$ cat src/rtl/vend_gesture_ctrl.sv
// Vending machine sequencer: gesture/coin pulses drive select, pay, dispense and refund.
// Owns the beeper request and the segment display value/mode.
//
// state      | meaning
// S_IDLE     | blank display, waiting for any gesture
// S_SELECT   | browsing items, price shown
// S_PAY      | accumulating coins, paid amount shown
// S_DISPENSE | item released, change shown for the hold time
// S_REFUND   | money returned, refunded amount shown for the hold time
module vend_gesture_ctrl #(
    parameter logic [7:0]  PRICE0      = 8'd3,
    parameter logic [7:0]  PRICE1      = 8'd5,
    parameter logic [7:0]  PRICE2      = 8'd8,
    parameter logic [7:0]  PRICE3      = 8'd12,
    parameter logic [31:0] TIMEOUT_CYC = 32'd1_500_000_000,
    parameter logic [31:0] DISP_CYC    = 32'd100_000_000
) (
    input  logic       sys_clk,
    input  logic       sys_rst_n,
    input  logic [3:0] gest,
    input  logic       coin_1,
    input  logic       coin_5,
    output logic [1:0] item,
    output logic [7:0] disp_val,
    output logic [1:0] disp_mode,
    output logic [1:0] beep_req,
    output logic       dispense,
    output logic       refund,
    output logic [3:0] state_led
);

    typedef enum logic [2:0] {
        S_IDLE, S_SELECT, S_PAY, S_DISPENSE, S_REFUND
    } state_t;

    localparam logic [1:0] BEEP_NONE  = 2'b00;
    localparam logic [1:0] BEEP_CLICK = 2'b01;
    localparam logic [1:0] BEEP_OK    = 2'b10;
    localparam logic [1:0] BEEP_ERR   = 2'b11;

    state_t      state_q, state_d;
    logic [1:0]  item_q, item_d;
    logic [7:0]  paid_q, paid_d;
    logic [31:0] cnt_q, cnt_d;
    logic [7:0]  disp_val_q, disp_val_d;
    logic [1:0]  disp_mode_q, disp_mode_d;
    logic [1:0]  beep_q, beep_d;
    logic        dispense_q, dispense_d;
    logic        refund_q, refund_d;

    function automatic logic [7:0] price_of(input logic [1:0] idx);
        case (idx)
            2'd0:    price_of = PRICE0;
            2'd1:    price_of = PRICE1;
            2'd2:    price_of = PRICE2;
            default: price_of = PRICE3;
        endcase
    endfunction

    // Only a single asserted gesture bit counts; blank or chorded patterns are noise.
    logic       gest_ok, g_up, g_down, g_left, g_right, coin_any;
    logic [8:0] paid_sum;
    logic [7:0] paid_nx, price_cur;
    logic       paid_enough, tmo_hit, hold_done;

    assign gest_ok     = (gest != 4'd0) && ((gest & (gest - 4'd1)) == 4'd0);
    assign g_up        = gest_ok & gest[0];
    assign g_down      = gest_ok & gest[1];
    assign g_left      = gest_ok & gest[2];
    assign g_right     = gest_ok & gest[3];
    assign coin_any    = coin_1 | coin_5;
    assign paid_sum    = {1'b0, paid_q} + {8'd0, coin_1} + (coin_5 ? 9'd5 : 9'd0);
    assign paid_nx     = paid_sum[8] ? 8'hFF : paid_sum[7:0];
    assign price_cur   = price_of(item_q);
    assign paid_enough = paid_nx >= price_cur;
    assign tmo_hit     = cnt_q == (TIMEOUT_CYC - 32'd1);
    assign hold_done   = cnt_q == (DISP_CYC - 32'd1);

    always_ff @(posedge sys_clk or negedge sys_rst_n) begin
        if (!sys_rst_n) begin
            state_q     <= S_IDLE;
            item_q      <= 2'd0;
            paid_q      <= 8'd0;
            cnt_q       <= 32'd0;
            disp_val_q  <= 8'd0;
            disp_mode_q <= 2'b00;
            beep_q      <= BEEP_NONE;
            dispense_q  <= 1'b0;
            refund_q    <= 1'b0;
        end else begin
            state_q     <= state_d;
            item_q      <= item_d;
            paid_q      <= paid_d;
            cnt_q       <= cnt_d;
            disp_val_q  <= disp_val_d;
            disp_mode_q <= disp_mode_d;
            beep_q      <= beep_d;
            dispense_q  <= dispense_d;
            refund_q    <= refund_d;
        end
    end

    // cnt_q is the idle timer in SELECT/PAY and the display hold timer afterwards.
    always_comb begin
        state_d = state_q;
        item_d  = item_q;
        paid_d  = paid_q;
        cnt_d   = cnt_q + 32'd1;
        case (state_q)
            S_IDLE: begin
                cnt_d = 32'd0;
                if (gest_ok) begin
                    state_d = S_SELECT;
                    item_d  = 2'd0;
                end
            end
            S_SELECT: begin
                if (gest_ok) begin
                    cnt_d = 32'd0;
                    if (g_up) begin
                        item_d = item_q + 2'd1;
                    end else if (g_down) begin
                        item_d = item_q - 2'd1;
                    end else if (g_right) begin
                        state_d = S_PAY;
                        paid_d  = 8'd0;
                    end else begin
                        state_d = S_IDLE;
                    end
                end else if (tmo_hit) begin
                    state_d = S_IDLE;
                    cnt_d   = 32'd0;
                end
            end
            S_PAY: begin
                if (paid_enough) begin
                    state_d = S_DISPENSE;
                    paid_d  = paid_nx;
                    cnt_d   = 32'd0;
                end else if (g_left) begin
                    state_d = (paid_nx != 8'd0) ? S_REFUND : S_IDLE;
                    paid_d  = paid_nx;
                    cnt_d   = 32'd0;
                end else if (gest_ok || coin_any) begin
                    paid_d = paid_nx;
                    cnt_d  = 32'd0;
                end else if (tmo_hit) begin
                    state_d = (paid_q != 8'd0) ? S_REFUND : S_IDLE;
                    cnt_d   = 32'd0;
                end
            end
            S_DISPENSE, S_REFUND: begin
                if (hold_done) begin
                    state_d = S_IDLE;
                    cnt_d   = 32'd0;
                end
            end
            default: begin
                state_d = S_IDLE;
                cnt_d   = 32'd0;
            end
        endcase
        if (state_d == S_IDLE) paid_d = 8'd0;
    end

    always_comb begin
        dispense_d  = (state_q == S_PAY) && (state_d == S_DISPENSE);
        refund_d    = (state_q == S_PAY) && (state_d == S_REFUND);
        beep_d      = BEEP_NONE;
        disp_val_d  = disp_val_q;
        disp_mode_d = disp_mode_q;
        if (dispense_d) begin
            beep_d = BEEP_OK;
        end else if ((state_q == S_SELECT || state_q == S_PAY) &&
                     (state_d == S_IDLE || state_d == S_REFUND)) begin
            beep_d = BEEP_ERR;
        end else if ((state_q == S_IDLE && state_d == S_SELECT) ||
                     (state_q == S_SELECT && gest_ok) ||
                     (state_q == S_PAY && coin_any)) begin
            beep_d = BEEP_CLICK;
        end
        case (state_d)
            S_IDLE: begin
                disp_mode_d = 2'b00;
                disp_val_d  = 8'd0;
            end
            S_SELECT: begin
                disp_mode_d = 2'b01;
                disp_val_d  = price_of(item_d);
            end
            S_PAY: begin
                disp_mode_d = 2'b10;
                disp_val_d  = paid_d;
            end
            S_DISPENSE: begin
                disp_mode_d = 2'b11;
                if (state_q == S_PAY) disp_val_d = paid_nx - price_cur;
            end
            default: begin
                disp_mode_d = 2'b11;
                disp_val_d  = paid_d;
            end
        endcase
    end

    always_comb begin
        case (state_q)
            S_IDLE:   state_led = 4'b0001;
            S_SELECT: state_led = 4'b0010;
            S_PAY:    state_led = 4'b0100;
            default:  state_led = 4'b1000;
        endcase
    end

    assign item      = item_q;
    assign disp_val  = disp_val_q;
    assign disp_mode = disp_mode_q;
    assign beep_req  = beep_q;
    assign dispense  = dispense_q;
    assign refund    = refund_q;

endmodule

$ cat config.mk
export PLATFORM = ihp-sg13g2
export DESIGN_NAME = vend_gesture_ctrl
export DESIGN_NICKNAME = d
export VERILOG_FILES = /design/src/rtl/vend_gesture_ctrl.sv
export SDC_FILE = /design/constraint.sdc
export NUM_CORES = 1
export LEC_CHECK = 0
export ABC_AREA = 0
export BUFFER_PORTS_ARGS = -buffer_cell sg13g2_buf_2
export CORE_UTILIZATION = 50
export DETAILED_ROUTE_END_ITERATION = 10
export PLACE_DENSITY_LB_ADDON = 0.1
export SYNTH_ARGS = -nofsm -noshare
export SYNTH_HDL_FRONTEND = slang
export SYNTH_SLANG_ARGS = --single-unit
$ cat constraint.sdc
create_clock -name sys_clk -period 5.45 [get_ports sys_clk]
set_input_delay 1.09 -clock sys_clk [delete_from_list [all_inputs] [get_ports sys_clk]]
set_output_delay 1.09 -clock sys_clk [all_outputs]
set_load 0.005 [all_outputs]
$ cat ihp-sg13g2_excerpts/config.mk
# Excerpt of ihp-sg13g2/config.mk
# A value set with ?= is a default, which the design's own settings replace.
export DONT_USE_CELLS += \
sg13g2_lgcp_1 \
sg13g2_sighold \
sg13g2_slgcp_1 \
sg13g2_dfrbp_2
export IO_PLACER_V ?= Metal2
export IO_PLACER_H ?= Metal3
export MIN_ROUTING_LAYER    ?= Metal2
export MAX_ROUTING_LAYER    ?= Metal5
$ cat ihp-sg13g2_excerpts/tech.lef
# Excerpt of ihp-sg13g2/lef/sg13g2_tech.lef
LAYER Metal2
  TYPE ROUTING ;
  DIRECTION VERTICAL ;
  PITCH 0.48 ;
  WIDTH 0.20 ;
END Metal2
LAYER Metal3
  TYPE ROUTING ;
  DIRECTION HORIZONTAL ;
  PITCH 0.42 ;
  WIDTH 0.20 ;
END Metal3
LAYER Metal4
  TYPE ROUTING ;
  DIRECTION VERTICAL ;
  PITCH 0.48 ;
  WIDTH 0.20 ;
END Metal4
LAYER Metal5
  TYPE ROUTING ;
  DIRECTION HORIZONTAL ;
  PITCH 0.42 ;
  WIDTH 0.20 ;
END Metal5
# Excerpt of ihp-sg13g2/lef/sg13g2_stdcell.lef
SITE CoreSite
  CLASS CORE ;
  SIZE 0.48 BY 3.78 ;
END CoreSite
$ cat ihp-sg13g2_excerpts/setRC.tcl
# Excerpt of ihp-sg13g2/setRC.tcl
# Resistance in kohm and capacitance in pF, per um of wire. Final timing uses extracted values instead.
set_layer_rc -layer Metal2 -resistance 2.53519E-03 -capacitance 1.69121E-04
set_layer_rc -layer Metal3 -resistance 1.54329E-03 -capacitance 1.82832E-04
set_layer_rc -layer Metal4 -resistance 6.31424E-04 -capacitance 1.66454E-04
set_layer_rc -layer Metal5 -resistance 6.84051E-04 -capacitance 8.57431E-05
set_wire_rc -signal -resistance 2.07259E-03 -capacitance 1.73072E-04
set_wire_rc -clock -resistance 2.48603E-03 -capacitance 1.44812E-04
$ cat ihp-sg13g2_excerpts/cells.lib
/* An excerpt, not the whole library; the values are those that the flow read. It holds, for a
   selection of cell families, the type with the most instances after synthesis. It also covers part
   of the worst setup path after synthesis. Delay tables are given for some arcs of that path, cut
   to the rows and columns near its slews and loads. Further tables are examples, with their first
   few index points only. Everything else is left out. */
/* ihp-sg13g2/lib/sg13g2_stdcell_typ_1p20V_25C.lib */
library (sg13g2_stdcell_typ_1p20V_25C) {
  delay_model : table_lookup;
  capacitive_load_unit (1,pf);
  leakage_power_unit : "1pW";
  time_unit : "1ns";
  voltage_unit : "1V";
  input_threshold_pct_fall : 50;
  input_threshold_pct_rise : 50;
  nom_temperature : 25;
  nom_voltage : 1.2;
  output_threshold_pct_fall : 50;
  output_threshold_pct_rise : 50;
  slew_lower_threshold_pct_fall : 20;
  slew_lower_threshold_pct_rise : 20;
  slew_upper_threshold_pct_fall : 80;
  slew_upper_threshold_pct_rise : 80;
  operating_conditions (sg13g2_stdcell_typ_1p20V_25C) {
    process : 1;
    temperature : 25;
    voltage : 1.2;
  }
  power_lut_template (POWER_7x7ds1) {
    variable_1 : input_transition_time;
    variable_2 : total_output_net_capacitance;
  }
  lu_table_template (TIMING_DELAY_7x7ds1) {
    variable_1 : input_net_transition;
    variable_2 : total_output_net_capacitance;
  }
  power_lut_template (passive_POWER_7x1ds1) {
    variable_1 : input_transition_time;
  }
  cell (sg13g2_a21oi_2) {
    area : 14.5152;
    pin (Y) {
      direction : "output";
      function : "!((A1*A2)+B1)";
      timing () {
        related_pin : "A2";
        timing_sense : negative_unate;
        timing_type : combinational;
        cell_fall (TIMING_DELAY_7x7ds1) {
          index_1 ("0.174, 0.3294");
          index_2 ("0.001, 0.0468");
          values ( \
            "0.0866366, 0.20758", \
            "0.11129, 0.26087" \
          );
        }
      }
    }
    pin (A1) {
      direction : "input";
      capacitance : 0.00581304;
    }
    pin (A2) {
      direction : "input";
      capacitance : 0.00608028;
    }
    pin (B1) {
      direction : "input";
      capacitance : 0.00564011;
    }
  }
  cell (sg13g2_and2_1) {
    area : 9.072;
    pin (X) {
      direction : "output";
      function : "(A*B)";
      timing () {
        related_pin : "B";
        timing_sense : positive_unate;
        timing_type : combinational;
        cell_fall (TIMING_DELAY_7x7ds1) {
          index_1 ("0.0186, 0.0966, 0.174, 0.3294");
          index_2 ("0.001, 0.0234");
          values ( \
            "0.0614448, 0.117965", \
            "0.0973659, 0.155017", \
            "0.120862, 0.179861", \
            "0.154212, 0.216689" \
          );
        }
      }
    }
    pin (A) {
      direction : "input";
      capacitance : 0.00254256;
    }
    pin (B) {
      direction : "input";
      capacitance : 0.00253612;
    }
  }
  cell (sg13g2_buf_2) {
    area : 9.072;
    pin (X) {
      direction : "output";
      function : "A";
      timing () {
        related_pin : "A";
        timing_sense : positive_unate;
        timing_type : combinational;
        cell_fall (TIMING_DELAY_7x7ds1) {
          index_1 ("0.0186, 0.0966");
          index_2 ("0.001, 0.0468");
          values ( \
            "0.0610477, 0.122568", \
            "0.0973287, 0.160149" \
          );
        }
      }
    }
    pin (A) {
      direction : "input";
      capacitance : 0.00261926;
    }
  }
  cell (sg13g2_dfrbpq_1) {
    area : 48.9888;
    cell_leakage_power : 510.516;
    pin (Q) {
      direction : "output";
      function : "IQ";
    }
    pin (CLK) {
      direction : "input";
      capacitance : 0.00276968;
      internal_power () {
        rise_power (passive_POWER_7x1ds1) {
          index_1 ("0.0186, 0.0966");
          values ( \
            "0.0110468, 0.0106605" \
          );
        }
      }
    }
    pin (D) {
      direction : "input";
      capacitance : 0.00141962;
    }
    pin (RESET_B) {
      direction : "input";
      capacitance : 0.00508666;
    }
    ff (IQ,IQN) {
      clear : "RESET_B'";
      clocked_on : "CLK";
      next_state : "D";
    }
  }
  cell (sg13g2_nand2_1) {
    area : 7.2576;
    cell_leakage_power : 81.2456;
    pin (Y) {
      direction : "output";
      function : "!(A*B)";
    }
    pin (A) {
      direction : "input";
      capacitance : 0.00288593;
    }
    pin (B) {
      direction : "input";
      capacitance : 0.00297812;
    }
  }
  cell (sg13g2_nand3_1) {
    area : 9.072;
    pin (Y) {
      direction : "output";
      function : "!(A*B*C)";
      timing () {
        related_pin : "B";
        timing_sense : negative_unate;
        timing_type : combinational;
        cell_rise (TIMING_DELAY_7x7ds1) {
          index_1 ("0.0186, 0.0966, 0.174");
          index_2 ("0.001, 0.0234");
          values ( \
            "0.0295372, 0.0930953", \
            "0.057047, 0.136423", \
            "0.0721303, 0.171405" \
          );
        }
      }
    }
    pin (A) {
      direction : "input";
      capacitance : 0.00287977;
    }
    pin (B) {
      direction : "input";
      capacitance : 0.00300949;
    }
    pin (C) {
      direction : "input";
      capacitance : 0.00297917;
    }
  }
  cell (sg13g2_nor2_1) {
    area : 7.2576;
    cell_leakage_power : 82.9235;
    pin (Y) {
      direction : "output";
      function : "!(A+B)";
      internal_power () {
        related_pin : "B";
        rise_power (POWER_7x7ds1) {
          index_1 ("0.0186, 0.0966, 0.174");
          index_2 ("0.001, 0.0234, 0.039");
          values ( \
            "0.00214703, 0.00254861, 0.00255102", \
            "0.00206685, 0.00230515, 0.00233929", \
            "0.00221496, 0.00228389, 0.00230219" \
          );
        }
      }
    }
    pin (A) {
      direction : "input";
      capacitance : 0.00304068;
    }
    pin (B) {
      direction : "input";
      capacitance : 0.00291906;
    }
  }
  cell (sg13g2_nor3_1) {
    area : 9.072;
    pin (Y) {
      direction : "output";
      function : "!(A+B+C)";
      timing () {
        related_pin : "B";
        timing_sense : negative_unate;
        timing_type : combinational;
        cell_rise (TIMING_DELAY_7x7ds1) {
          index_1 ("0.0186, 0.0966");
          index_2 ("0.001, 0.0234, 0.039");
          values ( \
            "0.0713288, 0.270165, 0.406929", \
            "0.0964829, 0.298894, 0.436026" \
          );
        }
      }
    }
    pin (A) {
      direction : "input";
      capacitance : 0.00301098;
    }
    pin (B) {
      direction : "input";
      capacitance : 0.00302226;
    }
    pin (C) {
      direction : "input";
      capacitance : 0.00289876;
    }
  }
  cell (sg13g2_o21ai_1) {
    area : 9.072;
    pin (Y) {
      direction : "output";
      function : "!((A1+A2)*B1)";
      timing () {
        related_pin : "A2";
        timing_sense : negative_unate;
        timing_type : combinational;
        cell_fall (TIMING_DELAY_7x7ds1) {
          index_1 ("0.0186, 0.0966, 0.174, 0.3294");
          index_2 ("0.001, 0.0234");
          values ( \
            "0.0393224, 0.133673", \
            "0.0625656, 0.168741", \
            "0.0752713, 0.197652", \
            "0.0903018, 0.244209" \
          );
        }
      }
    }
    pin (A1) {
      direction : "input";
      capacitance : 0.00337155;
    }
    pin (A2) {
      direction : "input";
      capacitance : 0.0033406;
    }
    pin (B1) {
      direction : "input";
      capacitance : 0.00320963;
    }
  }
}
### The excerpt's cells in the synthesized netlist

Cells by type
* dfrbpq_1: number 59, area 2890.3 µm²
* nor2_1: number 59, area 428.2 µm²
* nand2_1: number 43, area 312.1 µm²
* nand3_1: number 37, area 335.7 µm²
* o21ai_1: number 28, area 254.0 µm²
* and2_1: number 21, area 190.5 µm²
* nor3_1: number 20, area 181.4 µm²
* buf_2: number 7, area 63.5 µm²
* a21oi_2: number 3, area 43.5 µm²
* types not in the excerpt (22): number 241, area 2677.6 µm²
* all cells: number 518, area 7376.9 µm²

### Slew, load and delay along the worst setup path after synthesis

No wires, ideal clock.

* path kind: input to register
* arrival at the input port: 1.0900 ns

Arcs
* buf_4: pins A->X, transitions fall->fall, input transition 0.0000 ns, output load 0.0174 pF, arc delay 0.0648 ns
* buf_4: pins A->X, transitions fall->fall, input transition 0.0277 ns, output load 0.0298 pF, arc delay 0.0868 ns
* nand3_1: pins B->Y, transitions fall->rise, input transition 0.0376 ns, output load 0.0062 pF, arc delay 0.0519 ns
* nand4_1: pins B->Y, transitions rise->fall, input transition 0.0462 ns, output load 0.0111 pF, arc delay 0.1613 ns
* and2_1: pins B->X, transitions fall->fall, input transition 0.1589 ns, output load 0.0026 pF, arc delay 0.1204 ns
* buf_2: pins A->X, transitions fall->fall, input transition 0.0242 ns, output load 0.0148 pF, arc delay 0.0822 ns
* a21oi_1: pins B1->Y, transitions fall->rise, input transition 0.0359 ns, output load 0.0154 pF, arc delay 0.1372 ns
* o21ai_1: pins A2->Y, transitions rise->fall, input transition 0.1538 ns, output load 0.0036 pF, arc delay 0.0854 ns
* buf_4: pins A->X, transitions fall->fall, input transition 0.0613 ns, output load 0.0176 pF, arc delay 0.0945 ns
* nor3_1: pins B->Y, transitions fall->rise, input transition 0.0298 ns, output load 0.0185 pF, arc delay 0.2308 ns
* a21oi_2: pins A2->Y, transitions rise->fall, input transition 0.2680 ns, output load 0.0128 pF, arc delay 0.1370 ns
* buf_4: pins A->X, transitions fall->fall, input transition 0.0853 ns, output load 0.0305 pF, arc delay 0.1151 ns
* nor2_1: pins A->Y, transitions fall->rise, input transition 0.0397 ns, output load 0.0014 pF, arc delay 0.0508 ns

* data arrival time: 2.5083 ns
* data required time: 5.3284 ns
* slack: 2.8201 ns

==> impl_summary.txt <==
----------------------------------------------------
[Logic synthesis]
  Count of different cell masters after synthesis ... 31
  Share of the yosys chip area belonging to registers ... 39.18%
  Net count of the mapped netlist ... 526
  Largest cells by area after synthesis ... sg13g2_dfrbpq_1 (39%), sg13g2_nor2_1 (5.8%), sg13g2_nand3_1 (4.6%)
  Synth warn ... 1
  Leading post-synthesis cells by instance count ... sg13g2_dfrbpq_1 (59), sg13g2_nor2_1 (59), sg13g2_nand2_1 (43)
  Leading area contributor after synthesis ... sg13g2_dfrbpq_1
  Synthesized cell area ... 0.007377 sq mm
  Number of cells produced by synthesis ... 518
  Post-synthesis sequential element count ... 59
  Post-synthesis average cell area ... 14.24 sq um
  Most used flip-flop cell after synthesis ... sg13g2_dfrbpq_1
  Top cell type's share of synthesized area ... 39.18%

[Detailed routing]
  Routed Wire Length ... 14440 um
  Vias per Instance ... 6.830
  Wirelength per Cell ... 25.83 um
  Total vias in the final route ... 3818
  Initial DRC count ... 300
  DRC ... 0
  Antenna-violating nets left ... 0
  Count of TritonRoute iterations in the first routing pass ... 5

[Die]
  Well Taps ... 0
  Initial core utilization ... 52.05%
  Full die area ... 0.02448 sq mm
  Core area ... 0.01417 sq mm
  X dimension of the die ... 156.5 um
  Die Span Y ... 156.5 um
  Io pins ... 28
  # rows ... 31

[Timing]
  Hold violation total from the final report ... 0
  Final number of setup-violating endpoints ... 0
  Min cycle time layout ... 2.946 ns
  Count of pins over their slew limit ... 0
  Highest achievable clock rate ... 0.3395 GHz
  Slew at the pin with the worst max-slew slack ... 0.5109 ns
  Pins over their fanout limit ... 1
  Setup repair after global routing missed its margin ... no
  Setup skew after layout ... 0.01039 ns
  Accumulated negative setup slack ... 0 ns
  Normalized max-slew margin ... 79.63%
  Worst Hold Margin ... 0.3004 ns
  Final clock period utilization by the worst path ... 54.05%

[Placement]
  Final weighted congestion in routability-driven placement ... 0.4981
  PortBufs ... 27
  Placement-stage cell area ... 0.007474 sq mm
  Estimated wirelength of the detail-placed design ... 11200 um

[Pwr]
  Maximum resistive drop on vdd ... 1818 uV
  Pwr per Cell Area ... 120.3 mW/mm^2
  Share of power burned in combinational logic ... 4.4%
  Clock share of power ... 36.8%
  Internal cell power ... 0.0007954 W
  Leakage Power ... 426.7 nW
  Sequential share of power ... 58.8%
  Fraction of power spent switching nets ... 16.20%
  P_sw ... 0.0001538 W

[Flow run]
  Total of max-cap violations ... 0

[Worst setup path]
  Worst path slowest cell ... sg13g2_nor4_2
  Worst-path maximum fanout ... 8
  Worst path required time ... 5.65 ns
  Data arrival time at the worst-slack endpoint ... 3.14 ns
  Startpoint-to-endpoint class of the critical path ... in -> reg
  Worst setup SP type ... input port
  Cell mode on critical path ... sg13g2_o21ai_1
  Largest stage delay on the critical path ... 0.40 ns
  Critical path, cell by cell ... buf_2, buf_1, o21ai_1, a22oi_1, xnor2_1, o21ai_1, o21ai_1, nor3_1, nor4_2, nor2_1
  Type of element capturing the critical path ... register

[Global route]
  Total congestion overflow after global routing ... 0
  Via count of the first global-routing pass ... 3644
  Global-route wire length before repair ... 23130 um
  Global Route Usage Sum ... 8.313%
  Initial antenna violation count ... 0
  Maximum number of pins on one net before global-route repair ... 17

[Clock network]
  CTS clock-pin slew for the worst setup and hold paths ... 0.03 ns
  TritonCTS clock tree ... done
  Number of sinks on the clock net ... 59
  Post-cts sizing count ... 0
  Number of buffers inserted by post-CTS setup repair ... 0
  Inserted Clock Buffers ... 17
  Clock latency reported for the late side of the worst-skew pair ... 0.33 ns
  Root cell of the clock tree ... sg13g2_buf_4
  Count of H-tree levels built during CTS ... 4
  Buffer depth of the longest clock path ... 2
  Number of hold-repair buffers added at the cts stage ... 0

[Final layout]
  Net count reported at finish ... 564
  Number of antenna repair diodes ... 0
  Share of cells above drive strength 1 ... 8.587%
  Final std cell area, no fill ... 0.007893 sq mm
  Synth-to-layout area growth ... 6.985%

[Outcome]
  Result of the run ... finished, violations left
  Violations in the final reports ... max-fanout violations

[Hold path]
  Hold crit path type ... reg -> reg

----------------------------------------------------
## layout by cell type, fill, tap and decap left out, drive strengths merged
master,instances
nor3,20
nor2,59
nor2b,17
mux2,4
buf,77
nand2b,10
a21o,10
or4,3
nand4,17
a22oi,12
dfrbpq,59
nand3b,5
a21oi,19
xnor2,23
or3,4
or2,11
and4,8
o21ai,28
and2,21
nand2,43
a221oi,11
xor2,16
and3,9
inv,26
nand3,37
nor4,10
## worst max-delay path, delay by kind of cell
family | cells | cell delay (ns)
AND/OR/NAND/NOR | 3 | 0.71
buffers and inverters | 2 | 0.26
AO/OA/AOI/OAI | 4 | 0.80
XOR/XNOR | 1 | 0.28
## power groups by stage
stage | Sequential, W | Clock, W | Combinational [W]
2_1_floorplan | 0.000563 | 0 | 0.0000269
3_3_place_gp | 0.000563 | 0 | 0.0000407
3_5_place_dp | 0.000563 | 0 | 0.0000413
4_1_cts | 0.000558 | 0.000357 | 0.0000414
5_1_grt | 0.000558 | 0.000380 | 0.0000465
6_report | 0.000558 | 0.000349 | 0.0000420
## metal layers
metal | global-route usage (%) | wire, um
Metal2 | 22.59 | 7993
Metal3 | 11.33 | 5476
Metal4 | 0.7095 | 955
Metal5 | 0 | 14
## area by class of cell
cell class	instances	area, sq um
inverter	21	114.3
clock inverter	5	27.22
fill	817	6281
sequential	59	2890
multi-input combinational	397	3984
clock buffer	17	391.9
timing repair buffer	60	484.4
## state kept, by name (all words and copies together), names as in the netlist
| register | count |
|---|---|
| item | 2 |
| beep_req | 2 |
| disp_mode | 2 |
| disp_val | 8 |
| refund | 1 |
| dispense | 1 |
| state_q | 3 |
| paid_q | 8 |
| cnt_q | 32 |
## stage by stage
stage          utilization [%]   power, W  setup slack [ns]  cells
5_1_grt                  55.68  0.0009843             2.342    559
4_1_cts                  55.68  0.0009566             2.565    559
3_3_place_gp             52.73  0.0006042             2.305    537
3_5_place_dp             52.73  0.0006048             2.214    537
2_1_floorplan                -  0.0005902             2.820    518
6_report                 55.68  0.0009496             2.505    559
## path summary, 6_finish.rpt
kind	end	start	slack, ns	cells past startpoint
setup / recovery	paid_q[7]	coin_1	2.50	10
hold / removal	disp_val[1]	disp_val[1]	0.30	2
setup reg to reg	paid_q[7]	paid_q[0]	3.05	9
hold reg to reg	disp_val[1]	disp_val[1]	0.30	2
max in group asynchronous	disp_val[4]	sys_rst_n	3.80	4
min in group asynchronous	cnt_q[23]	sys_rst_n	0.98	1
## logic make-up after synthesis
family	Yosys count	synth area share, %
AND/OR/NAND/NOR	274	33.70
AO/OA/AOI/OAI	80	11.65
buffers and inverters	62	6.813
flip-flops	59	39.18
XOR/XNOR	39	7.674
multiplexers	4	0.9838
Power figures use the tool's default switching activity.
